**config.mk**
```make
export PLATFORM = asap7
export DESIGN_NAME = apb_modport
export DESIGN_NICKNAME = d
export VERILOG_FILES = /design/src/rtl/apb_modport.sv
export SDC_FILE = /design/constraint.sdc
export NUM_CORES = 1
export LEC_CHECK = 0
export BUFFER_PORTS_ARGS = -buffer_cell BUFx4_ASAP7_75t_R
export CORE_MARGIN = 1.2
export CORE_UTILIZATION = 40
export CORNER = BC
export DETAILED_ROUTE_END_ITERATION = 8
export PLACE_DENSITY = 0.67
export REMOVE_ABC_BUFFERS = 1
export SLEW_MARGIN = 20
export SYNTH_ARGS = -nofsm -noshare
export SYNTH_HDL_FRONTEND = slang
export SYNTH_SLANG_ARGS = --single-unit
export TNS_END_PERCENT = 50
```
**constraint.sdc**
```tcl
# times in ps, capacitances in fF
create_clock -name clk -period 210 [get_ports clk]
set_clock_uncertainty 20 [all_clocks]
set_input_delay 42 -clock clk [delete_from_list [all_inputs] [get_ports clk]]
set_output_delay 42 -clock clk [all_outputs]
set_load 1 [all_outputs]
```
**src/rtl/apb_modport.sv**
```systemverilog
// rtl/apb_modport.sv - request/response to APB master bridge (IDLE/SETUP/ACCESS)
// Optional unaligned-address error check: define APB_ALIGN_CHECK_EN.
module apb_modport (
    input  logic        clk,
    input  logic        rst,
    input  logic        req_valid,
    input  logic        req_write,
    input  logic [31:0] req_addr,
    input  logic [31:0] req_wdata,
    output logic        req_ready,
    output logic        rsp_valid,
    output logic [31:0] rsp_rdata,
    output logic        rsp_err,
    output logic [31:0] Pselx,
    output logic        Penable,
    output logic        Pwrite,
    output logic [31:0] Paddr,
    output logic [31:0] Pwdata,
    input  logic [31:0] Prdata
);

    typedef enum logic [1:0] {
        IDLE   = 2'd0,
        SETUP  = 2'd1,
        ACCESS = 2'd2
    } state_t;

    state_t state;
    logic   accept;
    logic   unaligned;
    logic   launch;

    assign accept = req_valid && req_ready;

`ifdef APB_ALIGN_CHECK_EN
    logic err_pend;
    logic err_q;
    assign unaligned = (req_addr[1:0] != 2'b00);
    assign rsp_err   = err_q;
`else
    assign unaligned = 1'b0;
    assign rsp_err   = 1'b0;
`endif

    assign launch = accept && !unaligned;

    always_ff @(posedge clk) begin
        if (rst) begin
            state     <= IDLE;
            req_ready <= 1'b1;
            rsp_valid <= 1'b0;
            rsp_rdata <= 32'd0;
            Pselx     <= 32'd0;
            Penable   <= 1'b0;
            Pwrite    <= 1'b0;
            Paddr     <= 32'd0;
            Pwdata    <= 32'd0;
`ifdef APB_ALIGN_CHECK_EN
            err_pend  <= 1'b0;
            err_q     <= 1'b0;
`endif
        end else begin
            rsp_valid <= 1'b0;
`ifdef APB_ALIGN_CHECK_EN
            err_q     <= 1'b0;
`endif
            case (state)
                IDLE: begin
                    if (launch) begin
                        state     <= SETUP;
                        req_ready <= 1'b0;
                    end
                end
                SETUP: begin
                    state     <= ACCESS;
                    Penable   <= 1'b1;
                    req_ready <= 1'b1;
                end
                ACCESS: begin
                    // Pwrite still belongs to the completing transfer at this edge
                    Penable   <= 1'b0;
                    rsp_valid <= 1'b1;
                    rsp_rdata <= Pwrite ? 32'd0 : Prdata;
                    if (launch) begin
                        state     <= SETUP;
                        req_ready <= 1'b0;
                    end else begin
                        state <= IDLE;
                        Pselx <= 32'd0;
                    end
                end
                default: begin
                    state     <= IDLE;
                    req_ready <= 1'b1;
                    Pselx     <= 32'd0;
                    Penable   <= 1'b0;
                end
            endcase

            if (launch) begin
                Paddr  <= req_addr;
                Pwrite <= req_write;
                Pwdata <= req_write ? req_wdata : 32'd0;
                Pselx  <= 32'd1 << req_addr[31:27];
            end

`ifdef APB_ALIGN_CHECK_EN
            // An error accepted in ACCESS collides with the completing response, so it is deferred a cycle
            if (err_pend) begin
                err_pend  <= 1'b0;
                req_ready <= 1'b1;
                rsp_valid <= 1'b1;
                err_q     <= 1'b1;
                rsp_rdata <= 32'd0;
            end else if (accept && unaligned) begin
                if (state == ACCESS) begin
                    err_pend  <= 1'b1;
                    req_ready <= 1'b0;
                end else begin
                    rsp_valid <= 1'b1;
                    err_q     <= 1'b1;
                    rsp_rdata <= 32'd0;
                end
            end
`endif
        end
    end

endmodule

```
==> results of run 1 <==
==> final timing paths <==
kind	to	slack [ps]	cells after the start
setup / recovery	req_ready	12	2
hold / removal	rsp_rdata[8]	3	4
setup reg to reg	Paddr[19]	16	5
hold reg to reg	Penable	16	1
==> stage by stage <==
stage	util (%)	cell area, sq um
floorplan	-	75.4
detailed placement	53.8	104
finish	62.7	121
global placement	53.8	104
CTS	62.0	120
global route	62.7	121
==> layer usage <==
| metal | vias up | wire (um) | share of wire [%] |
|---|---|---|---|
| M1 | 2808 | - | - |
| M2 | 3656 | 756 | 35 |
| M3 | 466 | 1050 | 48 |
| M4 | 165 | 216 | 9.9 |
| M5 | 0 | 155 | 7.1 |
| M6 | 0 | 0 | 0 |
| M7 | - | 0 | 0 |
==> flip-flops by register name, summed over array words and instances, names as in the netlist <==
name       count
Pselx         32
state          2
Pwdata        32
rsp_valid      1
Pwrite         1
Penable        1
req_ready      1
Paddr         32
rsp_rdata     32
==> kinds of logic after synthesis <==
logic type             after synthesis  share of synthesized area [%]
AO/OA/AOI/OAI                      181                           25.4
buffers and inverters              192                           13.0
flip-flops                         134                           49.1
other                                1                         0.0549
AND/OR/NAND/NOR                    103                           12.5
==> repair_timing <==
item / CTS / global route
hold endpoints to repair: 105 / 17
resized for setup: 1 / 0
hold buffers: 123 / 17
setup buffers: 0 / 2
setup endpoints to repair: 1 / 1
==> power by group through the flow <==
stage | Sequential [uW] | Combinational (uW) | Clock [uW]
2_1_floorplan | 1070 | 150 | 0
3_3_place_gp | 1060 | 342 | 0
3_5_place_dp | 1060 | 345 | 0
4_1_cts | 1030 | 395 | 1160
5_1_grt | 1030 | 421 | 1190
6_report | 1030 | 403 | 1150
==> area by class of cell <==
| class | instances | area, sq um | area share, % |
|---|---|---|---|
| Multi-Input combinational cell | 284 | 30.2 | 24.9 |
| Tap cell | 102 | 2.97 | 2.45 |
| Inverter | 139 | 6.15 | 5.07 |
| Timing Repair Buffer | 394 | 36.0 | 29.7 |
| Sequential cell | 134 | 39.1 | 32.2 |
| Clock inverter | 13 | 2.68 | 2.21 |
| Tie cell | 1 | 0.0437 | 0.0361 |
| Clock buffer | 19 | 4.24 | 3.50 |
==> layout by cell type (no fill, tap or decap), types with 2 or more instances in the layout <==
cell          count
INVx1           135
OR3x1            33
AOI21x1          18
OA21x2           80
BUFx6f            3
INVx2             3
OA211x2          35
NOR2x1            4
AND4x1           50
CKINVDCx5p33      3
BUFx24            2
BUFx2           140
AO22x1           17
AND4x2            2
BUFx3            20
AO22x2            2
AND3x1            3
BUFx10           16
AO32x1           28
BUFx4           232
AND5x1            2
AND2x2            6
DFFHQNx1        133
INVx3             2
INVx8             5
==> worst reg2reg max path, stage by stage (launching register included) <==
cell and delay [ps]:
DFFHQNx2 46, BUFx3 17, BUFx6f 17, BUFx6f 31, OR3x1 35, OA211x2 25
==> metrics.md, run 1 <==
| Metric | Value |
|---|---|
| Status | `finished clean` |
| CP peak stage delay | `46 ps` |
| FMAX | `5040 MHz` |
| Unrepaired setup endpoints after global routing | `no` |
| Clock slew at reported path FFs | `13 ps` |
| Net Sw Frac | `26.7%` |
| Overall power | `2580 uW` |
| Initial Utilization | `41.2%` |
| Area Growth Syn to Fin | `52.4%` |
| Die area | `272 sq um` |
| Number of synthesized register bits | `134` |
| Filler Cell Count | `969` |
| Slew at the pin closest to its max-slew limit | `80.2 ps` |
| Most instantiated library cell after synthesis | `INVx1` |
| Max-Cap Viols | `0` |
| Clk network pwr share | `44.5%` |
| Net switching power figure | `688 uW` |
| Synth top area cells | `DFFHQNx1 49%, OA21x2 10%, INVx1 7.4%` |
| CTS tree | `done` |
| Leading area contributor after synthesis | `DFFHQNx1` |
| Placed insts | `912` |
| Gpl congestion | `0.558` |
| IO Port Bufs | `231` |
| I/O pin total | `233` |
| Die Span Y | `16.5 um` |
| Fin cells | `1,086` |
| Post-Syn Area per Cell | `0.130 sq um` |
| Vias post-DR | `7,095` |
| Setup CP Type | `reg2out` |
| CTS buffer count | `17` |
| Cells after synthesis | `611` |
| Core ar. | `193 sq um` |
| First-pass DRT Iterations | `3` |
| Setup crit start | `req_ready` |
| Crit Path Max Fanout | `4` |
| Number of global-route vias before repair | `6,900` |
| CTS HTree Levels | `4` |
| Final WL | `2.18 mm` |
| CP Cell Sequence | `INVx3 > BUFx4` |
| Worst endpoint required time | `148 ps` |
| Slew Viols, Final | `0` |
| Share of cells above drive strength 1 | `56.7%` |
| Gr ovfl total | `0` |
| Hold Startpoint | `Prdata[8]` |
| Post-DP HPWL | `1.56 mm` |
| Wirelength per Cell | `2.00 um` |
| Worst setup EP type | `primary output` |
| Critical path launch point type | `flop` |
| Final setup vio count | `0` |
| Period minus WS final | `198 ps` |
| Worst rel slew slack | `74.9%` |
| Grt M2 use | `19.0%` |
| Clock Tree Buf Depth | `2` |
| Gr usage total | `9.55%` |
| Peak supply drop | `10.3 mV` |
| Top delay family on crit path | `flip-flops` |
| Synth cell types | `24` |
| Rows | `51` |
| Final Net Count | `1,071` |
| PnR worst setup slack | `11.5 ps` |
| # diodes | `0` |
| M3 usage | `19.6%` |
| Worst slack at placement | `9.45 ps` |
| M4 GRT Util | `3.77%` |
| Vias/cell | `6.53` |
| Crit path buf inv count | `2` |
| DRT iter0 DRCs | `140` |
| Share of the synthesized area in the top cell type | `49.1%` |
| Int Power | `1890 uW` |
| Cell area after synthesis | `79.6 sq um` |
| Hold_ws | `2.84 ps` |
| Combinational power share | `15.6%` |
| R2r startpoint | `req_ready` |
| Drc violations | `0` |
| Final antenna-violating net count | `0` |
| CP max-delay cell | `DFFHQNx2` |
| Clk root buf | `BUFx4` |
| First-pass GRT wire length | `3.35 mm` |
| Synth Warn # | `1` |
| Clock Latency Late Sink | `61 ps` |
| Die Wd | `16.5 um` |
| Crit share post-route | `94.5%` |
| Pwr/cell area | `21,200 nW/um^2` |
| TNS Setup | `0 ps` |
| Leak Pwr | `0.0810 uW` |
| Worst path arrival time | `137 ps` |
| Busiest grt layer | `M3` |
| Largest net degree at the start of global routing | `39` |
| Ys flop type | `DFFHQNx1` |
| Min-delay worst type | `in2reg` |
| Register area share after synthesis | `49.1%` |
| Top cells by instance count after synthesis | `135 x INVx1, 134 x DFFHQNx1, 80 x OA21x2, 50 x AND4x1, 42 x BUFx2` |
| Asr flop ratio synth | `0%` |
| Fin. Hold Viols | `0` |
| Clk sinks | `134` |
| Seq pwr share | `39.9%` |
Note: power is estimated with default switching activity, not from simulation.
==> inputs of run 2 (changes only) <==
CORE_UTILIZATION = 51   (was 40)
PLACE_DENSITY = 0.82   (was 0.67)
==> metrics.md, run 2 (synthesized netlist as in run 1, its figures left out) <==
| Metric | Value |
|---|---|
| Crit share post-route | `94.2% (-0.34 points)` |
| Die Span Y | `14.9 um (-9.8%)` |
| Wirelength per Cell | `2.08 um (+3.9%)` |
| Final setup vio count | `0 (unchanged)` |
| Gr usage total | `11.6% (+2.1 points)` |
| Unrepaired setup endpoints after global routing | `no` |
| Leak Pwr | `0.0798 uW (-1.5%)` |
| Worst slack at placement | `12.2 ps (+2.75 ps)` |
| I/O pin total | `233 (unchanged)` |
| Critical path launch point type | `flop` |
| Crit Path Max Fanout | `2 (-2)` |
| Most common cell after layout, fill and taps aside | `BUFx4` |
| Worst endpoint required time | `148 ps (about the same)` |
| CTS HTree Levels | `4 (unchanged)` |
| CTS buffer count | `17 (unchanged)` |
| Hold_ws | `1.71 ps (-1.14 ps)` |
| CTS tree | `done` |
| Final WL | `2.17 mm (-0.37%)` |
| Fin cells | `1,041 (-4.1%)` |
| Clock Tree Buf Depth | `2 (unchanged)` |
| FMAX | `5060 MHz (+0.36%)` |
| Number of global-route vias before repair | `6,769 (-1.9%)` |
| Clk root buf | `BUFx4` |
| Die area | `222 sq um (-19%)` |
| Rows | `45 (-12%)` |
| Setup CP Type | `reg2out` |
| Final Net Count | `1,038 (-3.1%)` |
| Placed insts | `898 (-1.5%)` |
| First-pass GRT wire length | `3.38 mm (+0.84%)` |
| IO Port Bufs | `231 (unchanged)` |
| Fin. Hold Viols | `0 (unchanged)` |
| Worst rel slew slack | `78.3% (+3.4 points)` |
| DRT iter0 DRCs | `148 (+5.7%)` |
| Clock Latency Late Sink | `61 ps (about the same)` |
| Core ar. | `151 sq um (-22%)` |
| Clock slew at reported path FFs | `11 ps (about the same)` |
| Worst path arrival time | `136 ps (about the same)` |
| PnR worst setup slack | `12.2 ps (+0.711 ps)` |
| Fin util | `78.1% (+15 points)` |
| Commonest cells after routing, fill and taps aside | `232 x BUFx4, 134 x INVx1, 133 x DFFHQNx1` |
| Largest net degree at the start of global routing | `53 (+36%)` |
| Vias post-DR | `7,110 (+0.21%)` |
| Pwr/cell area | `22,000 nW/um^2 (+3.5%)` |
| Vias/cell | `6.83 (+4.5%)` |
| Slew at the pin closest to its max-slew limit | `69.5 ps (-10.7 ps)` |
| Slew Viols, Final | `0 (unchanged)` |
| Drc violations | `0 (unchanged)` |
| Min-delay worst type | `in2reg` |
| Status | `finished clean` |
| Initial Utilization | `52.8% (+12 points)` |
| Max-Cap Viols | `0 (unchanged)` |
| # diodes | `0 (unchanged)` |
| Period minus WS final | `198 ps (-0.711 ps)` |
| Gpl congestion | `0.592 (+6.1%)` |
| Final antenna-violating net count | `0 (unchanged)` |
| Worst setup EP type | `primary output` |
| Gr ovfl total | `0 (unchanged)` |
| Area Growth Syn to Fin | `48.1%` |
| Post-DP HPWL | `1.51 mm (-3.4%)` |
| First-pass DRT Iterations | `4 (+1)` |
| Peak supply drop | `7.30 mV (-29%)` |
| Clk sinks | `134 (unchanged)` |
| Share of cells above drive strength 1 | `55.3% (-1.4 points)` |
| Die Wd | `14.9 um (-9.8%)` |
## run 2: critical path, cell delays in order (launching register included)
cell	delay, ps
DFFHQNx1	46
INVx3	9
BUFx4	20
## run 2: path summary, 6_finish.rpt
path          startpoint   endpoint  slack [ps]  depth (start not counted)
min reg2reg      Penable    Penable          17                          1
max            req_ready  req_ready          12                          2
max reg2reg    req_ready  Paddr[25]          21                          4
min          req_addr[5]   Paddr[5]           2                          3
## run 2: layout make-up
type | instances | area (sq um)
Sequential cell | 134 | 39.1
Timing Repair Buffer | 361 | 33.8
Fill cell | 617 | 33.0
Multi-Input combinational cell | 284 | 30.2
Inverter | 139 | 6.17
Clock buffer | 23 | 5.18
Tap cell | 90 | 2.62
Clock inverter | 9 | 0.889
Tie cell | 1 | 0.0437
## run 2: report_power, final
| group | switching [uW] | internal (uW) | leakage, uW | total, uW |
|---|---|---|---|---|
| combinational | 165 | 229 | 0.0521 | 394 |
| clock | 435 | 733 | 0.00574 | 1170 |
| sequential | 14.8 | 1020 | 0.0219 | 1030 |
## run 2: metrics by stage
stage / instance area, sq um / total power (uW) / TNS (ps)
floorplan: 75.4 / 1220 / -12710
global placement: 104 / 1400 / 0
detailed placement: 104 / 1400 / 0
CTS: 117 / 2590 / 0
global route: 118 / 2640 / 0
finish: 118 / 2590 / 0
## run 2: metal layers
| layer | routed length, um | part of all wire (%) | global-route usage, % | vias to the layer above |
|---|---|---|---|---|
| M2 | 729 | 34 | 22.9 | 3615 |
| M3 | 1090 | 50 | 24.3 | 578 |
| M7 | 0 | 0 | 0 | - |
| M6 | 0 | 0 | 0 | 2 |
| M1 | - | - | - | 2742 |
| M5 | 140 | 6.5 | 5.23 | 2 |
| M4 | 209 | 9.6 | 4.05 | 171 |
## run 2: repair_timing
action | in CTS | in global routing
hold endpoints to repair | 90 | 8
setup buffers | 1 | 1
setup endpoints to repair | 2 | 1
gates cloned | 0 | 0
pin swaps | 0 | 0
hold buffers | 101 | 8
gates resized for setup | 3 | 0
==> inputs of run 3 (changes only) <==
CORE_UTILIZATION = 45   (was 51)
GPL_ROUTABILITY_DRIVEN = 0   (was not set)
PLACE_DENSITY = 0.74   (was 0.82)
==> metrics.md, run 3 (synthesized netlist as in run 1, its figures left out) <==
| Metric | Value |
|---|---|
| Slew at the pin closest to its max-slew limit | `74.2 ps (+4.77 ps)` |
| M4 wire length | `208 um (-0.48%)` |
| Fin. Hold Viols | `0 (unchanged)` |
| DRT iter0 DRCs | `185 (+25%)` |
| CTS buffer count | `17 (unchanged)` |
| Final Net Count | `1,048 (+0.96%)` |
| Crit Path Max Fanout | `6 (+4)` |
| Highest metal used | `M5` |
| Final WL | `2.17 mm (unchanged)` |
| IO Port Bufs | `231 (unchanged)` |
| FMAX | `4940 MHz (-2.3%)` |
| Drc violations | `0 (unchanged)` |
| Largest net degree at the start of global routing | `57 (+7.5%)` |
| Crit share post-route | `96.4% (+2.2 points)` |
| Status | `finished clean` |
| Worst slack at placement | `11.4 ps (-0.758 ps)` |
| CTS tree | `done` |
| Commonest cells after routing, fill and taps aside | `232 x BUFx4, 135 x INVx1, 132 x DFFHQNx1` |
| Vias/cell | `6.60 (-3.4%)` |
| Post-DP HPWL | `1.51 mm (+0.29%)` |
| PnR worst setup slack | `7.54 ps (-4.68 ps)` |
| Die Wd | `15.7 um (+5.4%)` |
| First-pass DRT Iterations | `3 (-1)` |
| I/O pin total | `233 (unchanged)` |
| Final setup vio count | `0 (unchanged)` |
| Pwr/cell area | `21,800 nW/um^2 (-0.64%)` |
| Worst endpoint required time | `148 ps (about the same)` |
| Min-delay worst type | `in2reg` |
| Fin util | `69.4% (-8.8 points)` |
| Leak Pwr | `0.0802 uW (+0.49%)` |
| Unrepaired setup endpoints after global routing | `no` |
| Vias post-DR | `6,976 (-1.9%)` |
| Core ar. | `171 sq um (+14%)` |
| M2 WL | `796 um (+9.2%)` |
| Number of global-route vias before repair | `6,869 (+1.5%)` |
| Rows | `48 (+6.7%)` |
| Clock Tree Buf Depth | `2 (unchanged)` |
| Clock Latency Late Sink | `61 ps (about the same)` |
| Slew Viols, Final | `0 (unchanged)` |
| Clock slew at reported path FFs | `12 ps (about the same)` |
| Initial Utilization | `46.4% (-6.3 points)` |
| Worst path arrival time | `140 ps (+5 ps)` |
| Share of cells above drive strength 1 | `55.8% (+0.47 points)` |
| Die Span Y | `15.7 um (+5.4%)` |
| Filler Cell Count | `807 (+31%)` |
| Area Growth Syn to Fin | `49.4%` |
| Period minus WS final | `202 ps (+4.68 ps)` |
| Die area | `246 sq um (+11%)` |
| CTS HTree Levels | `4 (unchanged)` |
| Wirelength per Cell | `2.05 um (-1.5%)` |
| Clk sinks | `134 (unchanged)` |
| # diodes | `0 (unchanged)` |
| Max-Cap Viols | `0 (unchanged)` |
| First-pass GRT wire length | `3.40 mm (+0.56%)` |
| Worst setup EP type | `primary output` |
| Worst rel slew slack | `76.8% (-1.5 points)` |
| Clk root buf | `BUFx4` |
| Routed length on M3 | `1.02 mm (-6.4%)` |
| Setup CP Type | `reg2out` |
| Peak supply drop | `8.47 mV (+16%)` |
| Gr usage total | `10.6% (-1.1 points)` |
| Most common cell after layout, fill and taps aside | `BUFx4` |
| Final antenna-violating net count | `0 (unchanged)` |
| Critical path launch point type | `flop` |
| Hold_ws | `1.98 ps (+0.277 ps)` |
| Gr ovfl total | `0 (unchanged)` |
-- run 3: repair_timing --
action	4_1_cts	5_1_grt
gates resized for setup	1	2
pin swaps	0	0
hold endpoints to repair	95	13
setup endpoints to repair	1	2
setup buffers	1	1
hold buffers	108	13
-- run 3: final timing paths --
| path | start | to | slack [ps] | cells after the start |
|---|---|---|---|---|
| min | req_addr[12] | Paddr[12] | 2 | 3 |
| min reg2reg | Penable | Penable | 17 | 1 |
| max reg2reg | state[1] | rsp_rdata[11] | 26 | 4 |
| max | req_ready | req_ready | 8 | 2 |
-- run 3: layer usage --
layer | track usage, % | vias up
M7 | 0 | -
M6 | 0 | 0
M5 | 4.52 | 0
M4 | 3.99 | 150
M3 | 20.7 | 469
M2 | 22.4 | 3595
M1 | - | 2762
-- run 3: critical path, cell delays in order (launching register included) --
cell and delay [ps]:
DFFHQNx2 46, INVx3 12, BUFx4 20
-- run 3: power breakdown --
group | internal [uW] | total [uW] | switching (uW)
Sequential | 1010 | 1030 | 15.0
Combinational | 230 | 395 | 165
Clock | 713 | 1170 | 461
Total | 1960 | 2600 | 640
-- run 3: per-stage QoR --
stage               power [uW]  setup TNS (ps)  std cells  instance area [sq um]
floorplan                 1220          -12710        558                   75.4
global placement          1400               0        902                    104
detailed placement        1400               0        902                    104
CTS                       2600               0       1043                    118
global route              2660               0       1057                    119
finish                    2600               0       1057                    119
-- run 3: final cells by class --
cell class / instances / area (sq um) / area share, %
Tie cell: 1 / 0.0437 / 0.0368
Clock inverter: 11 / 1.39 / 1.16
Inverter: 139 / 6.15 / 5.17
Multi-Input combinational cell: 284 / 30.2 / 25.3
Clock buffer: 21 / 4.91 / 4.13
Sequential cell: 134 / 39.1 / 32.9
Tap cell: 96 / 2.80 / 2.35
Timing Repair Buffer: 371 / 34.4 / 28.9
